==> src/rtl/csr_trap_unit.sv <==
// Machine-mode CSR file with trap entry/return sequencing for a single-hart core.
// Reads are combinational; traps, mret and CSR writes are arbitrated per cycle.
module csr_trap_unit #(
  parameter int unsigned CNT_WIDTH   = 64,
  parameter logic [31:0] MTVEC_RESET = 32'h0,
  parameter bit          VECTORED_EN = 1'b1
) (
  input  logic        clk,
  input  logic        rst,
  input  logic [11:0] csr_addr,
  input  logic [1:0]  csr_op,
  input  logic [31:0] csr_wdata,
  output logic [31:0] csr_rdata,
  output logic        csr_illegal,
  input  logic [31:0] pc,
  input  logic        instr_retire,
  input  logic        is_ecall,
  input  logic        is_ebreak,
  input  logic        is_mret,
  input  logic        irq_timer,
  output logic        trap_taken,
  output logic        redirect,
  output logic [31:0] redirect_pc
);

  localparam int unsigned HI_W = CNT_WIDTH - 32;
  localparam logic [CNT_WIDTH-1:0] CNT_ONE  = {{(CNT_WIDTH-1){1'b0}}, 1'b1};
  localparam logic [CNT_WIDTH-1:0] CNT_ZERO = '0;

  // Mode 1 survives only when vectored mode is enabled; modes 2/3 collapse to direct.
  function automatic logic [31:0] legal_mtvec(input logic [31:0] v);
    logic [1:0] mode;
    mode = (v[1:0] == 2'b01 && VECTORED_EN) ? 2'b01 : 2'b00;
    return {v[31:2], mode};
  endfunction

  logic                 mstatus_mie_q, mstatus_mie_d;
  logic                 mstatus_mpie_q, mstatus_mpie_d;
  logic                 mie_mtie_q, mie_mtie_d;
  logic [31:0]          mtvec_q, mtvec_d;
  logic [31:0]          mscratch_q, mscratch_d;
  logic [31:0]          mepc_q, mepc_d;
  logic [31:0]          mcause_q, mcause_d;
  logic [CNT_WIDTH-1:0] mcycle_q, mcycle_d;
  logic [CNT_WIDTH-1:0] minstret_q, minstret_d;

  logic [63:0] mcycle_ext, minstret_ext;
  logic [31:0] mstatus_rd, wval, tvec_base;
  logic        known, read_only;
  logic        exc_evt, int_pending;
  logic        take_exc, take_int, take_mret, csr_we;

  assign mcycle_ext   = 64'(mcycle_q);
  assign minstret_ext = 64'(minstret_q);
  assign mstatus_rd   = {19'b0, 2'b11, 3'b0, mstatus_mpie_q, 3'b0, mstatus_mie_q, 3'b0};
  assign tvec_base    = {mtvec_q[31:2], 2'b00};

  always_comb begin
    csr_rdata = 32'h0;
    known     = 1'b1;
    read_only = 1'b0;
    case (csr_addr)
      12'h300: csr_rdata = mstatus_rd;
      12'h304: csr_rdata = {24'b0, mie_mtie_q, 7'b0};
      12'h305: csr_rdata = mtvec_q;
      12'h340: csr_rdata = mscratch_q;
      12'h341: csr_rdata = mepc_q;
      12'h342: csr_rdata = mcause_q;
      12'h344: csr_rdata = {24'b0, irq_timer, 7'b0};
      12'hB00: csr_rdata = mcycle_ext[31:0];
      12'hB02: csr_rdata = minstret_ext[31:0];
      12'hB80: csr_rdata = mcycle_ext[63:32];
      12'hB82: csr_rdata = minstret_ext[63:32];
      12'hF11: begin csr_rdata = 32'h79737978; read_only = 1'b1; end
      12'hF12: begin csr_rdata = 32'h26964ECE; read_only = 1'b1; end
      12'hF14: begin csr_rdata = 32'h0;        read_only = 1'b1; end
      default: known = 1'b0;
    endcase
  end

  assign csr_illegal = ~rst & (~known | ((csr_op != 2'b00) & read_only));

  always_comb begin
    case (csr_op)
      2'b01:   wval = csr_wdata;
      2'b10:   wval = csr_rdata | csr_wdata;
      2'b11:   wval = csr_rdata & ~csr_wdata;
      default: wval = csr_rdata;
    endcase
  end

  // Arbitration: exception > interrupt > mret > CSR write; reset silences everything.
  assign exc_evt     = is_ecall | is_ebreak;
  assign int_pending = mstatus_mie_q & mie_mtie_q & irq_timer;
  assign take_exc    = ~rst & exc_evt;
  assign take_int    = ~rst & ~exc_evt & int_pending;
  assign take_mret   = ~rst & ~exc_evt & ~int_pending & is_mret;
  assign csr_we      = ~rst & ~exc_evt & ~int_pending & ~is_mret
                       & (csr_op != 2'b00) & ~csr_illegal;

  assign trap_taken = take_exc | take_int;
  assign redirect   = trap_taken | take_mret;

  always_comb begin
    if (take_exc)
      redirect_pc = tvec_base;
    else if (take_int)
      redirect_pc = (mtvec_q[1:0] == 2'b01) ? tvec_base + 32'd28 : tvec_base;
    else if (take_mret)
      redirect_pc = mepc_q;
    else
      redirect_pc = 32'h0;
  end

  always_comb begin
    mstatus_mie_d  = mstatus_mie_q;
    mstatus_mpie_d = mstatus_mpie_q;
    mie_mtie_d     = mie_mtie_q;
    mtvec_d        = mtvec_q;
    mscratch_d     = mscratch_q;
    mepc_d         = mepc_q;
    mcause_d       = mcause_q;
    mcycle_d       = mcycle_q + CNT_ONE;
    minstret_d     = minstret_q + ((instr_retire && !trap_taken) ? CNT_ONE : CNT_ZERO);
    if (take_exc || take_int) begin
      mepc_d         = pc & 32'hFFFF_FFFC;
      mcause_d       = take_int ? 32'h8000_0007 : (is_ecall ? 32'd11 : 32'd3);
      mstatus_mpie_d = mstatus_mie_q;
      mstatus_mie_d  = 1'b0;
    end else if (take_mret) begin
      mstatus_mie_d  = mstatus_mpie_q;
      mstatus_mpie_d = 1'b1;
    end else if (csr_we) begin
      case (csr_addr)
        12'h300: begin
          mstatus_mie_d  = wval[3];
          mstatus_mpie_d = wval[7];
        end
        12'h304: mie_mtie_d = wval[7];
        12'h305: mtvec_d    = legal_mtvec(wval);
        12'h340: mscratch_d = wval;
        12'h341: mepc_d     = wval & 32'hFFFF_FFFC;
        12'h342: mcause_d   = wval;
        // A write to either counter half replaces this cycle's increment.
        12'hB00: mcycle_d   = {mcycle_q[CNT_WIDTH-1:32], wval};
        12'hB80: mcycle_d   = {wval[HI_W-1:0], mcycle_q[31:0]};
        12'hB02: minstret_d = {minstret_q[CNT_WIDTH-1:32], wval};
        12'hB82: minstret_d = {wval[HI_W-1:0], minstret_q[31:0]};
        default: ;
      endcase
    end
  end

  always_ff @(posedge clk) begin
    if (rst) begin
      mstatus_mie_q  <= 1'b0;
      mstatus_mpie_q <= 1'b0;
      mie_mtie_q     <= 1'b0;
      mtvec_q        <= legal_mtvec(MTVEC_RESET);
      mscratch_q     <= 32'h0;
      mepc_q         <= 32'h0;
      mcause_q       <= 32'h0;
      mcycle_q       <= '0;
      minstret_q     <= '0;
    end else begin
      mstatus_mie_q  <= mstatus_mie_d;
      mstatus_mpie_q <= mstatus_mpie_d;
      mie_mtie_q     <= mie_mtie_d;
      mtvec_q        <= mtvec_d;
      mscratch_q     <= mscratch_d;
      mepc_q         <= mepc_d;
      mcause_q       <= mcause_d;
      mcycle_q       <= mcycle_d;
      minstret_q     <= minstret_d;
    end
  end

endmodule

==> config.mk <==
export PLATFORM = ihp-sg13g2
export DESIGN_NAME = csr_trap_unit
export DESIGN_NICKNAME = d
export VERILOG_FILES = /design/src/rtl/csr_trap_unit.sv
export SDC_FILE = /design/constraint.sdc
export NUM_CORES = 1
export LEC_CHECK = 0
export ABC_AREA = 1
export BUFFER_PORTS_ARGS = -buffer_cell sg13g2_buf_4
export CAP_MARGIN = 20
export CORE_ASPECT_RATIO = 0.5
export CORE_MARGIN = 20
export CORE_UTILIZATION = 45
export DETAILED_ROUTE_END_ITERATION = 7
export GPL_ROUTABILITY_DRIVEN = 1
export PLACE_DENSITY_LB_ADDON = 0.05
export SLEW_MARGIN = 20
export SYNTH_ARGS = -nofsm -noshare
export SYNTH_HDL_FRONTEND = slang
export SYNTH_SLANG_ARGS = --single-unit
==> constraint.sdc <==
create_clock -name clk -period 3 [get_ports clk]
set_input_delay 0.45 -clock clk [delete_from_list [all_inputs] [get_ports clk]]
set_output_delay 0.45 -clock clk [all_outputs]
set_load 0.01 [all_outputs]
==> key figures, run 1 <==
Power
  • Leak: 2050 nW
  • PwrDens: 207 mW/mm2
  • Power, Total: roughly 8.3 mW
  • VDD IR-drop max: 0.00796 V

Die
  • Core area: between 0.06 and 0.07 mm2
  • Row Count: a little under 50
  • Die Width: 417 um
  • Full die area: between 0.09 and 0.1 mm2
  • # Taps: 0
  • I/O pins: 152
  • Starting Density: 45.9%
  • Die H: 229 um

Detailed routing
  • Routed vias: 20.0k
  • Total wire length: 108,000 um
  • Iter 0 DRT Violations: roughly 1.4k
  • Drt drc: 0
  • TritonRoute pass-1 iters: 5
  • Vias per cell: between 6 and 7
  • Metal3 wire length: 56,900 um
  • Routed WL per cell: 34.2 um
  • Antenna-violating nets left: 0
  • Metal2 WL: 44,800 um
  • DR WL Metal4: 4860 um

Worst setup path
  • WP data required: 2.55 ns
  • Critical Path Fanout Max: 3
  • Worst EP arrival: 2.75 ns
  • WS Path Type: register to output port
  • Slowest cell on the critical path: dfrbpq_1
  • Crit path largest cell delay: around 0.18 ns
  • Reg2reg setup slack: -0.13 ns
  • Startpoint class of the critical path: register
  • Crit. End Element: output port
  • Cell repeated most along the worst path: nand2_2

Yosys
  • Yosys cell types: 35
  • Yosys warning count: 1
  • Synthesized area: 0.0320 mm2
  • Synth area leaders: dfrbpq_1 (39%), a21oi_1 (9.5%), nand2_1 (7.5%), a22oi_1 (6.3%), buf_1 (6.2%)
  • FF+latch count, synth: ~260
  • Synth top area share: 39.2%
  • Synthesized area per cell: 12.8 um2
  • Most frequent cell after synthesis: a21oi_1
  • Synth area leader: dfrbpq_1
  • Sequential share of the synthesized area: 39.2%
  • Ys flop type: dfrbpq_1
  • Synth top cells by count: a21oi_1 (335), nand2_1 (331), buf_1 (273)
  • Post-synthesis instance total: between 2k and 2.5k

Run
  • Max-Cap Viols: 0

Timing
  • Max-fanout violation count: 0
  • Final hold viol count: 0
  • Minimum clock period: between 3 and 4 ns
  • Setup slack after layout: -0.201 ns
  • Setup TNS: -1.94 ns
  • Setup violators final: 22
  • Worst clock skew: 0.0110 ns
  • Slew Limit Fails: 0
  • Max Freq: 312 MHz
  • Unrepaired setup endpoints after global routing: yes
  • Final worst-path cycle share: 107%
  • Max-Slew Margin vs Limit: 76.7%
  • Worst slew pin tran: 0.584 ns

CTS
  • CTS HTree Levels: 3
  • CTS Sinks: 256
  • Worst-Skew Late Latency: 0.27 ns
  • Max clock buf depth: 3
  • CTS tree: built
  • Clock Root Buffer: buf_16
  • Clk pin slew, worst setup/hold paths: roughly 0.03 ns
  • Number of buffers created by CTS: 41
  • CTS Hold Bufs: 0

GRT
  • Antenna violations before repair: 0
  • Pin count of the biggest net entering global routing: 9
  • First-pass GRT wire length: between 150,000 and 200,000 um
  • Vias in the first global route: 19.7k
  • GRT Total Usage: 14.5%
  • Total grt overflow: 0

Final layout
  • Fill cells: ~4k
  • Final Non-Filler Cells: around 3.2k
  • Final #Nets: about 3.2k
  • Antenna cell count: 0
  • Reg area: between 0.01 and 0.015 mm2
  • Footprint of the multi-input gates: 0.0160 mm2
  • Share of cells above drive strength 1: 12.1%
  • Synth-to-layout area growth: 24.6%

Placement
  • Placed Cells: 3,065
  • DP HPWL: about 90,000 um
  • GPL Wtd Cong: 0.597
  • Dpl ws: -0.0887 ns
  • Port Buffer Count: between 100 and 150

Min path
  • Hold Crit Class: register to register

Status
  • Failing checks: setup timing
  • Outcome: finished, violations left
state kept, by name, indices dropped and copies added (netlist names):
| register | cells |
|---|---|
| mcause_q | 32 |
| mcycle_ext | 64 |
| mepc_q | 30 |
| mie_mtie_q | 1 |
| minstret_ext | 64 |
| mscratch_q | 32 |
| mstatus_mie_q | 1 |
| mstatus_mpie_q | 1 |
| mtvec_q | 31 |
report_power, final:
group / switching [mW] / internal (mW) / total [mW]
clock: 1.14 / 1.99 / 3.13
combinational: 0.291 / 0.143 / 0.434
sequential: 0.0213 / 4.67 / 4.69
total: 1.45 / 6.81 / 8.26
area by class of cell:
type,count,share of cell area [%]
inverters,244,3.39
tie cells,258,4.70
clock buffers,41,4.66
flip-flops and latches,256,31.5
multi-input cells,1705,40.2
repair buffers,653,15.6
cell usage in the layout, fill, tap and decap left out, types with 21 or more instances in the layout:
cell / instances
buf_1: 401
a21oi_1: 332
nand2_1: 318
tiehi: 256
dfrbpq_1: 252
inv_1: 234
nor2_1: 199
a22oi_1: 185
buf_4: 166
o21ai_1: 150
nand3_1: 106
a221oi_1: 101
buf_2: 78
nand4_1: 57
nor3_1: 43
buf_16: 41
nand2b_1: 36
nand2_2: 34
nor2b_1: 25
xnor2_1: 21
critical path, delay by kind of cell, from the launching register on:
kind,cells,cell delay (ns)
and+or+nand+nor,29,2.02
buffers and inverters,2,0.19
AOI/OAI and AO/OA,1,0.09
DFF,1,0.18
repair_timing:
item / in CTS / in global routing
setup endpoints to repair: 6 / 35
pin swaps: 12 / 36
resized for setup: 1 / 41
setup buffers: 38 / 39
stage by stage:
stage / hold slack (ns) / util (%) / cell area [um2]
3_3_place_gp: 0.289 / 53.7 / 37500
6_report: 0.301 / 57.1 / 39900
4_1_cts: 0.302 / 56.8 / 39600
5_1_grt: 0.321 / 57.1 / 39900
3_5_place_dp: 0.294 / 53.7 / 37500
2_1_floorplan: 0.279 / - / 33900
per-layer routing:
layer,vias up,share of wire [%],GRT usage [%]
Metal5,-,1.4,0.610
Metal4,56,4.5,0.259
Metal3,799,53,27.9
Metal2,9287,41,29.0
Metal1,9846,-,-
logic make-up (layout without fill, tap and decap cells):
group | count (synthesis) | count (layout) | share of synthesized area (%)
other | 2 | 258 | 0.0454
and+or+nand+nor | 897 | 897 | 23.5
AOI/OAI and AO/OA | 778 | 778 | 24.9
buffers and inverters | 529 | 938 | 11.0
xor gates and xnor gates | 30 | 30 | 1.36
DFF | 256 | 256 | 39.2
path summary, 6_finish.rpt:
check,end,from,cells after the start
min reg2reg,mcause_q[12],mcause_q[12],2
min,mcause_q[12],mcause_q[12],2
max,redirect_pc[30],mtvec_q[2],32
max reg2reg,mcycle_ext[61],mcycle_ext[0],23
Power figures use the tool's default switching activity.
==> run 2: changes to the inputs <==
--- a/config.mk
+++ b/config.mk
@@ -8,9 +8,11 @@
 export ABC_AREA = 1
 export BUFFER_PORTS_ARGS = -buffer_cell sg13g2_buf_4
 export CAP_MARGIN = 20
+export CELL_PAD_IN_SITES_DETAIL_PLACEMENT = 0
+export CELL_PAD_IN_SITES_GLOBAL_PLACEMENT = 2
 export CORE_ASPECT_RATIO = 0.5
 export CORE_MARGIN = 20
-export CORE_UTILIZATION = 45
+export CORE_UTILIZATION = 35
 export DETAILED_ROUTE_END_ITERATION = 7
 export GPL_ROUTABILITY_DRIVEN = 1
 export PLACE_DENSITY_LB_ADDON = 0.05
==> run 2 against run 1 <==
  * The run still ends with setup timing unresolved
  * Sequential cell count is the same
  * Clock power hardly changed
  * Critical path depth stayed put
  * Setup slack worse by 0.078 ns
  * Count of clock-buffer cells in the layout is the same
  * Routed wire length rose by 9.9%
  * Maximum frequency shrank 2.4%
  * Cell area up 2.7%
  * Global-route usage is 1.8 points lower
  * Combinational power is 6.2% higher
  * Largest cell class unchanged
==> key figures, run 2 (synthesis gave the netlist of run 1 again) <==
GRT
  • Pin count of the biggest net entering global routing: 9
  • First-pass GRT wire length: 167,000 um
  • Antenna violations before repair: 0
  • Vias in the first global route: ~20k
  • GRT Total Usage: 12.7%
  • Total grt overflow: 0

Power
  • Leak: between 3000 and 4000 nW
  • VDD IR-drop max: between 0.005 and 0.006 V
  • PwrDens: 203 mW/mm2

CTS
  • Worst-Skew Late Latency: between 0.2 and 0.3 ns
  • CTS tree: built
  • Clk pin slew, worst setup/hold paths: about 0.03 ns
  • CTS HTree Levels: 3
  • Clock Root Buffer: buf_16
  • Max clock buf depth: 3
  • CTS Sinks: 256
  • Number of buffers created by CTS: approximately 40

Worst setup path
  • Critical R2R Launch: mcycle_ext[1]
  • Crit. End Element: output port
  • R2r endpoint: mcycle_ext[62]
  • WS Path Type: register to output port
  • Crit path largest cell delay: ~0.18 ns
  • WP data required: 2.55 ns
  • Startpoint class of the critical path: register
  • Reg2reg setup slack: -0.01 ns
  • R2R depth: 23
  • Worst EP arrival: roughly 2.8 ns
  • Critical Path Fanout Max: 2
  • Slowest cell on the critical path: dfrbpq_1
  • Crit path launch: mtvec_q[3]
  • Cell repeated most along the worst path: nor2_2

Run
  • Max-Cap Viols: 0

Timing
  • Worst slew pin tran: 0.528 ns
  • Slew Limit Fails: 0
  • Unrepaired setup endpoints after global routing: yes
  • Setup slack after layout: -0.278 ns
  • Max-fanout violation count: 0
  • Max-Slew Margin vs Limit: 78.9%
  • Final worst-path cycle share: 109%
  • Final hold viol count: 0
  • Max Freq: slightly above 300 MHz
  • Minimum clock period: about 3.3 ns
  • Setup violators final: 8
  • Worst clock skew: 0.0102 ns

Die
  • Starting Density: between 30% and 40%
  • # Taps: 0
  • Full die area: 0.119 mm2
  • Die Width: roughly 470 um
  • Die H: 254 um
  • Row Count: 55
  • Core area: slightly below 0.09 mm2
  • I/O pins: 152

Detailed routing
  • Routed vias: ~20k
  • DR WL Metal4: 3180 um
  • TritonRoute pass-1 iters: 5
  • Metal2 WL: 50,800 um
  • Routed WL per cell: around 37 um
  • Iter 0 DRT Violations: 1,314
  • Antenna-violating nets left: 0
  • Vias per cell: ~6.1
  • Drt drc: 0
  • Metal3 wire length: around 65,000 um
  • Total wire length: around 120,000 um

Min path
  • Hold Crit Class: register to register
  • Cell depth of the worst min-delay path: 2
  • Worst Hold Launch: mcause_q[12]
  • Hold Path End: mcause_q[12]

Placement
  • DP HPWL: 99,200 um
  • GPL Wtd Cong: 0.520
  • Placed Cells: 3,121
  • Port Buffer Count: 147

Final layout
  • Final Non-Filler Cells: 3,238
  • Fill cells: between 5k and 6k
  • Synth-to-layout area growth: 27.9%
  • Commonest non-fill, non-tap cell in the layout: buf_1
  • Final #Nets: 3,325
  • Reg area: between 0.01 and 0.015 mm2
  • Footprint of the multi-input gates: 0.0161 mm2
  • Antenna cell count: 0
  • Utilization after layout: 46.1%
  • Share of cells above drive strength 1: 13.8%
  • Commonest cells after routing, fill and taps aside: buf_1 (429), a21oi_1 (334), nand2_1 (314)

Status
  • Failing checks: setup timing
  • Outcome: finished, violations left
[run 2: cell count changes in the layout (fill, tap and decap cells not counted), moves of 4 or more]
cell / change
buf_8: +15
buf_4: +15
nand2_1: -4
nor2_2: +6
nand2_2: +4
buf_2: +22
buf_1: +28
nor2_1: -6
[run 2: repair_timing]
| action | in CTS | in global routing |
|---|---|---|
| hold buffers | 0 | 0 |
| pin swaps | 12 | 44 |
| gates resized for setup | 2 | 68 |
| setup buffers | 55 | 34 |
| cloned | 0 | 0 |
| endpoints found under the setup margin | 12 | 43 |
[run 2: worst max-delay path: cells and delay by family, from the launching register on]
kind            cells  cell delay, ns
flops               1            0.18
buf+inv             4            0.38
simple gates       26            1.79
compound gates      2            0.19
[run 2: cell type report]
type	count	area share, %
Sequential cell	256	30.7
Multi-Input combinational cell	1705	39.2
Inverter	244	3.32
Timing Repair Buffer	734	17.7
Clock buffer	41	4.54
Tie cell	258	4.57
[run 2: power breakdown]
group	internal, mW	switching (mW)
logic	0.159	0.302
clock network	1.99	1.15
registers	4.67	0.0217
total	6.82	1.47
[run 2: how the worst max path moves through the flow]
stage                       endpoint  cells after the start
floorplan           minstret_ext[58]                     26
detailed placement  minstret_ext[62]                     25
finish               redirect_pc[29]                     32
global route         redirect_pc[31]                     34
global placement    minstret_ext[60]                     27
CTS                  redirect_pc[31]                     33
[run 2: metal layers]
metal | part of all wire [%] | GRT usage (%)
Metal5 | 0.11 | 0
Metal3 | 54 | 25.6
Metal4 | 2.7 | 0.119
Metal2 | 43 | 24.9
[run 2: through the flow]
stage               cell area (um2)  worst slack, ns  power (mW)  hold slack [ns]  TNS [ns]
floorplan                     33900            0.150        4.94            0.279         0
global placement              38300           -0.104        5.17            0.291    -0.336
detailed placement            38300           -0.149        5.18            0.297    -0.753
CTS                           40500           -0.263        8.29            0.304     -1.59
global route                  40900           -0.577        8.48            0.319     -8.20
finish                        40900           -0.278        8.30            0.306     -1.44
==> run 3: changes to the inputs <==
--- a/config.mk
+++ b/config.mk
@@ -13,8 +13,8 @@
 export CORE_ASPECT_RATIO = 0.5
 export CORE_MARGIN = 20
 export CORE_UTILIZATION = 35
+export CTS_BUF_LIST = sg13g2_buf_8
 export DETAILED_ROUTE_END_ITERATION = 7
-export GPL_ROUTABILITY_DRIVEN = 1
 export PLACE_DENSITY_LB_ADDON = 0.05
 export SLEW_MARGIN = 20
 export SYNTH_ARGS = -nofsm -noshare
==> run 3 against run 2 <==
  * The run still ends with setup timing unresolved
  * Maximum frequency decreased by 1.3%
  * Die area unchanged
  * Global-route usage about the same
  * Worst hold slack improved by 0.0011 ns
  * Clock skew increased by 0.0034 ns
  * Via count increased by 0.60%
  * Sequential share of layout area increased by 0.69 points
  * Clock power decreased by 36%
  * First-iteration DRC count decreased by 0.84%
  * Power decreased by 14%
  * Non-clock buffer count increased by 2
  * Utilization decreased by 1.0 points
  * Critical endpoint is now redirect_pc[5]
  * Largest cell class unchanged
==> key figures, run 3 (synthesis gave the netlist of run 1 again) <==
Status
  • Outcome: finished, violations left
  • Failing checks: setup timing

GRT
  • Pin count of the biggest net entering global routing: 9
  • GRT Total Usage: 12.7%
  • Antenna violations before repair: 0
  • Vias in the first global route: a little over 20k
  • Total grt overflow: 0
  • First-pass GRT wire length: 167,000 um

CTS
  • CTS Hold Bufs: 0
  • Number of buffers created by CTS: 41
  • CTS tree: built
  • Max clock buf depth: 3
  • CTS HTree Levels: 3
  • Clk pin slew, worst setup/hold paths: 0.04 ns
  • CTS Sinks: 256
  • Worst-Skew Late Latency: 0.31 ns
  • Clock Root Buffer: buf_8

Placement
  • Placed Cells: 3,121
  • Dpl ws: -0.149 ns
  • Port Buffer Count: around 150
  • GPL Wtd Cong: ~0.52
  • DP HPWL: 99,200 um

Timing
  • Slew Limit Fails: 0
  • Worst slew pin tran: between 0.5 and 0.6 ns
  • Final hold viol count: 0
  • Max-Slew Margin vs Limit: 78.6%
  • Max Freq: 301 MHz
  • Setup slack after layout: -0.323 ns
  • Setup violators final: 10
  • Max-fanout violation count: 0
  • Minimum clock period: 3.32 ns
  • Final worst-path cycle share: 111%
  • Worst clock skew: 0.0137 ns
  • Unrepaired setup endpoints after global routing: yes

Worst setup path
  • Worst EP arrival: 2.87 ns
  • Crit path buf inv count: 31
  • Critical Path Fanout Max: 2
  • WS Path Type: register to output port
  • Cell repeated most along the worst path: buf_1
  • Crit. End Element: output port
  • Slowest cell on the critical path: dfrbpq_1
  • Startpoint class of the critical path: register
  • WP data required: 2.55 ns
  • Crit path largest cell delay: 0.19 ns
  • Cell family with most CP delay: buffers and inverters

Die
  • Row Count: 55
  • Full die area: 0.119 mm2
  • Core area: 0.0888 mm2
  • # Taps: 0
  • Die H: 254 um
  • Die Width: approximately 470 um
  • I/O pins: 152
  • Starting Density: 36.0%

Final layout
  • Fill cells: 5,813
  • Commonest cells after routing, fill and taps aside: buf_1 (431), a21oi_1 (334), nand2_1 (317)
  • Reg area: 0.0126 mm2
  • Commonest non-fill, non-tap cell in the layout: buf_1
  • Final #Nets: 3,327
  • Share of cells above drive strength 1: 13.7%
  • Synth-to-layout area growth: 25.1%
  • Final Non-Filler Cells: 3,240
  • Footprint of the multi-input gates: 0.0160 mm2
  • Antenna cell count: 0

Detailed routing
  • DR WL Metal4: 3390 um
  • Routed vias: 19.7k
  • Iter 0 DRT Violations: 1,303
  • Metal3 wire length: roughly 64,000 um
  • Antenna-violating nets left: 0
  • TritonRoute pass-1 iters: 5
  • Routed WL per cell: 36.7 um
  • Drt drc: 0
  • Vias per cell: 6.09
  • Total wire length: between 100,000 and 150,000 um
  • Metal2 WL: 50,900 um

Power
  • VDD IR-drop max: 0.00381 V
  • Leak: 3160 nW
  • PwrDens: 179 mW/mm2

Run
  • Max-Cap Viols: 0

Min path
  • Hold Crit Class: register to register
run 3: cell types whose count changed in the layout (fill, tap and decap cells not counted), moves of 2 or more:
| cell | before | now |
|---|---|---|
| nand2_1 | 314 | 317 |
| buf_1 | 429 | 431 |
| buf_8 | 23 | 64 |
| buf_16 | 42 | 1 |
| nand2_2 | 38 | 35 |
run 3: routing by layer:
layer / track usage, % / vias up / part of all wire, %
Metal5: 0 / - / 0.24
Metal4: 0.126 / 16 / 2.9
Metal3: 25.5 / 524 / 54
Metal2: 25.2 / 9135 / 43
Metal1: - / 10047 / -
run 3: final cells by class:
class,instances,area share (%)
Timing Repair Buffer,736,18.1
Inverter,244,3.39
Multi-Input combinational cell,1705,40.1
Clock buffer,41,2.41
Sequential cell,256,31.3
Tie cell,258,4.68
run 3: final timing paths:
path | start | to | slack [ns] | cells after the start
worst min-delay path | mcause_q[12] | mcause_q[12] | 0.31 | 2
worst max register to register | mcycle_ext[2] | mcycle_ext[62] | -0.03 | 23
worst max-delay path | mtvec_q[3] | redirect_pc[5] | -0.32 | 35
worst min register to register | mcause_q[12] | mcause_q[12] | 0.31 | 2
run 3: through the flow:
step           TNS (ns)  area, um2  total power [mW]  hold slack [ns]  util [%]
2_1_floorplan         0      33900              4.94            0.279         -
3_3_place_gp     -0.336      38300              5.17            0.291      43.1
3_5_place_dp     -0.753      38300              5.18            0.297      43.1
4_1_cts           -2.05      39600              7.14            0.307      44.6
5_1_grt           -9.29      40000              7.33            0.315      45.1
6_report          -1.82      40000              7.15            0.308      45.1
run 3: worst register-to-register path, stage by stage, from the launching register on:
cell and delay, ns:
dfrbpq_2 0.21, inv_4 0.04, nor3_2 0.12, nand4_1 0.12, buf_2 0.11, nor3_2 0.09
nand4_1 0.18, nor3_2 0.12, nand4_1 0.20, nor3_2 0.16, buf_2 0.13, nand4_1 0.12
buf_2 0.15, nor3_2 0.12, nand4_1 0.17, buf_1 0.12, nor3_2 0.14, buf_1 0.11
nand3_1 0.11, nor2_2 0.11, nand3_1 0.11, nand2b_2 0.05, nand3_1 0.08, a21oi_2 0.06
run 3: timing repair:
action                                 CTS  global route
setup endpoints to repair               12            44
endpoints found under the hold margin    0             0
resized for setup                        2            64
setup buffers                           55            35
gates cloned                             0             0
pin swaps                               12            43
run 3: power breakdown:
part	switching, mW	internal (mW)
Clock	0.998	1.01
Sequential	0.0215	4.66
Combinational	0.301	0.158
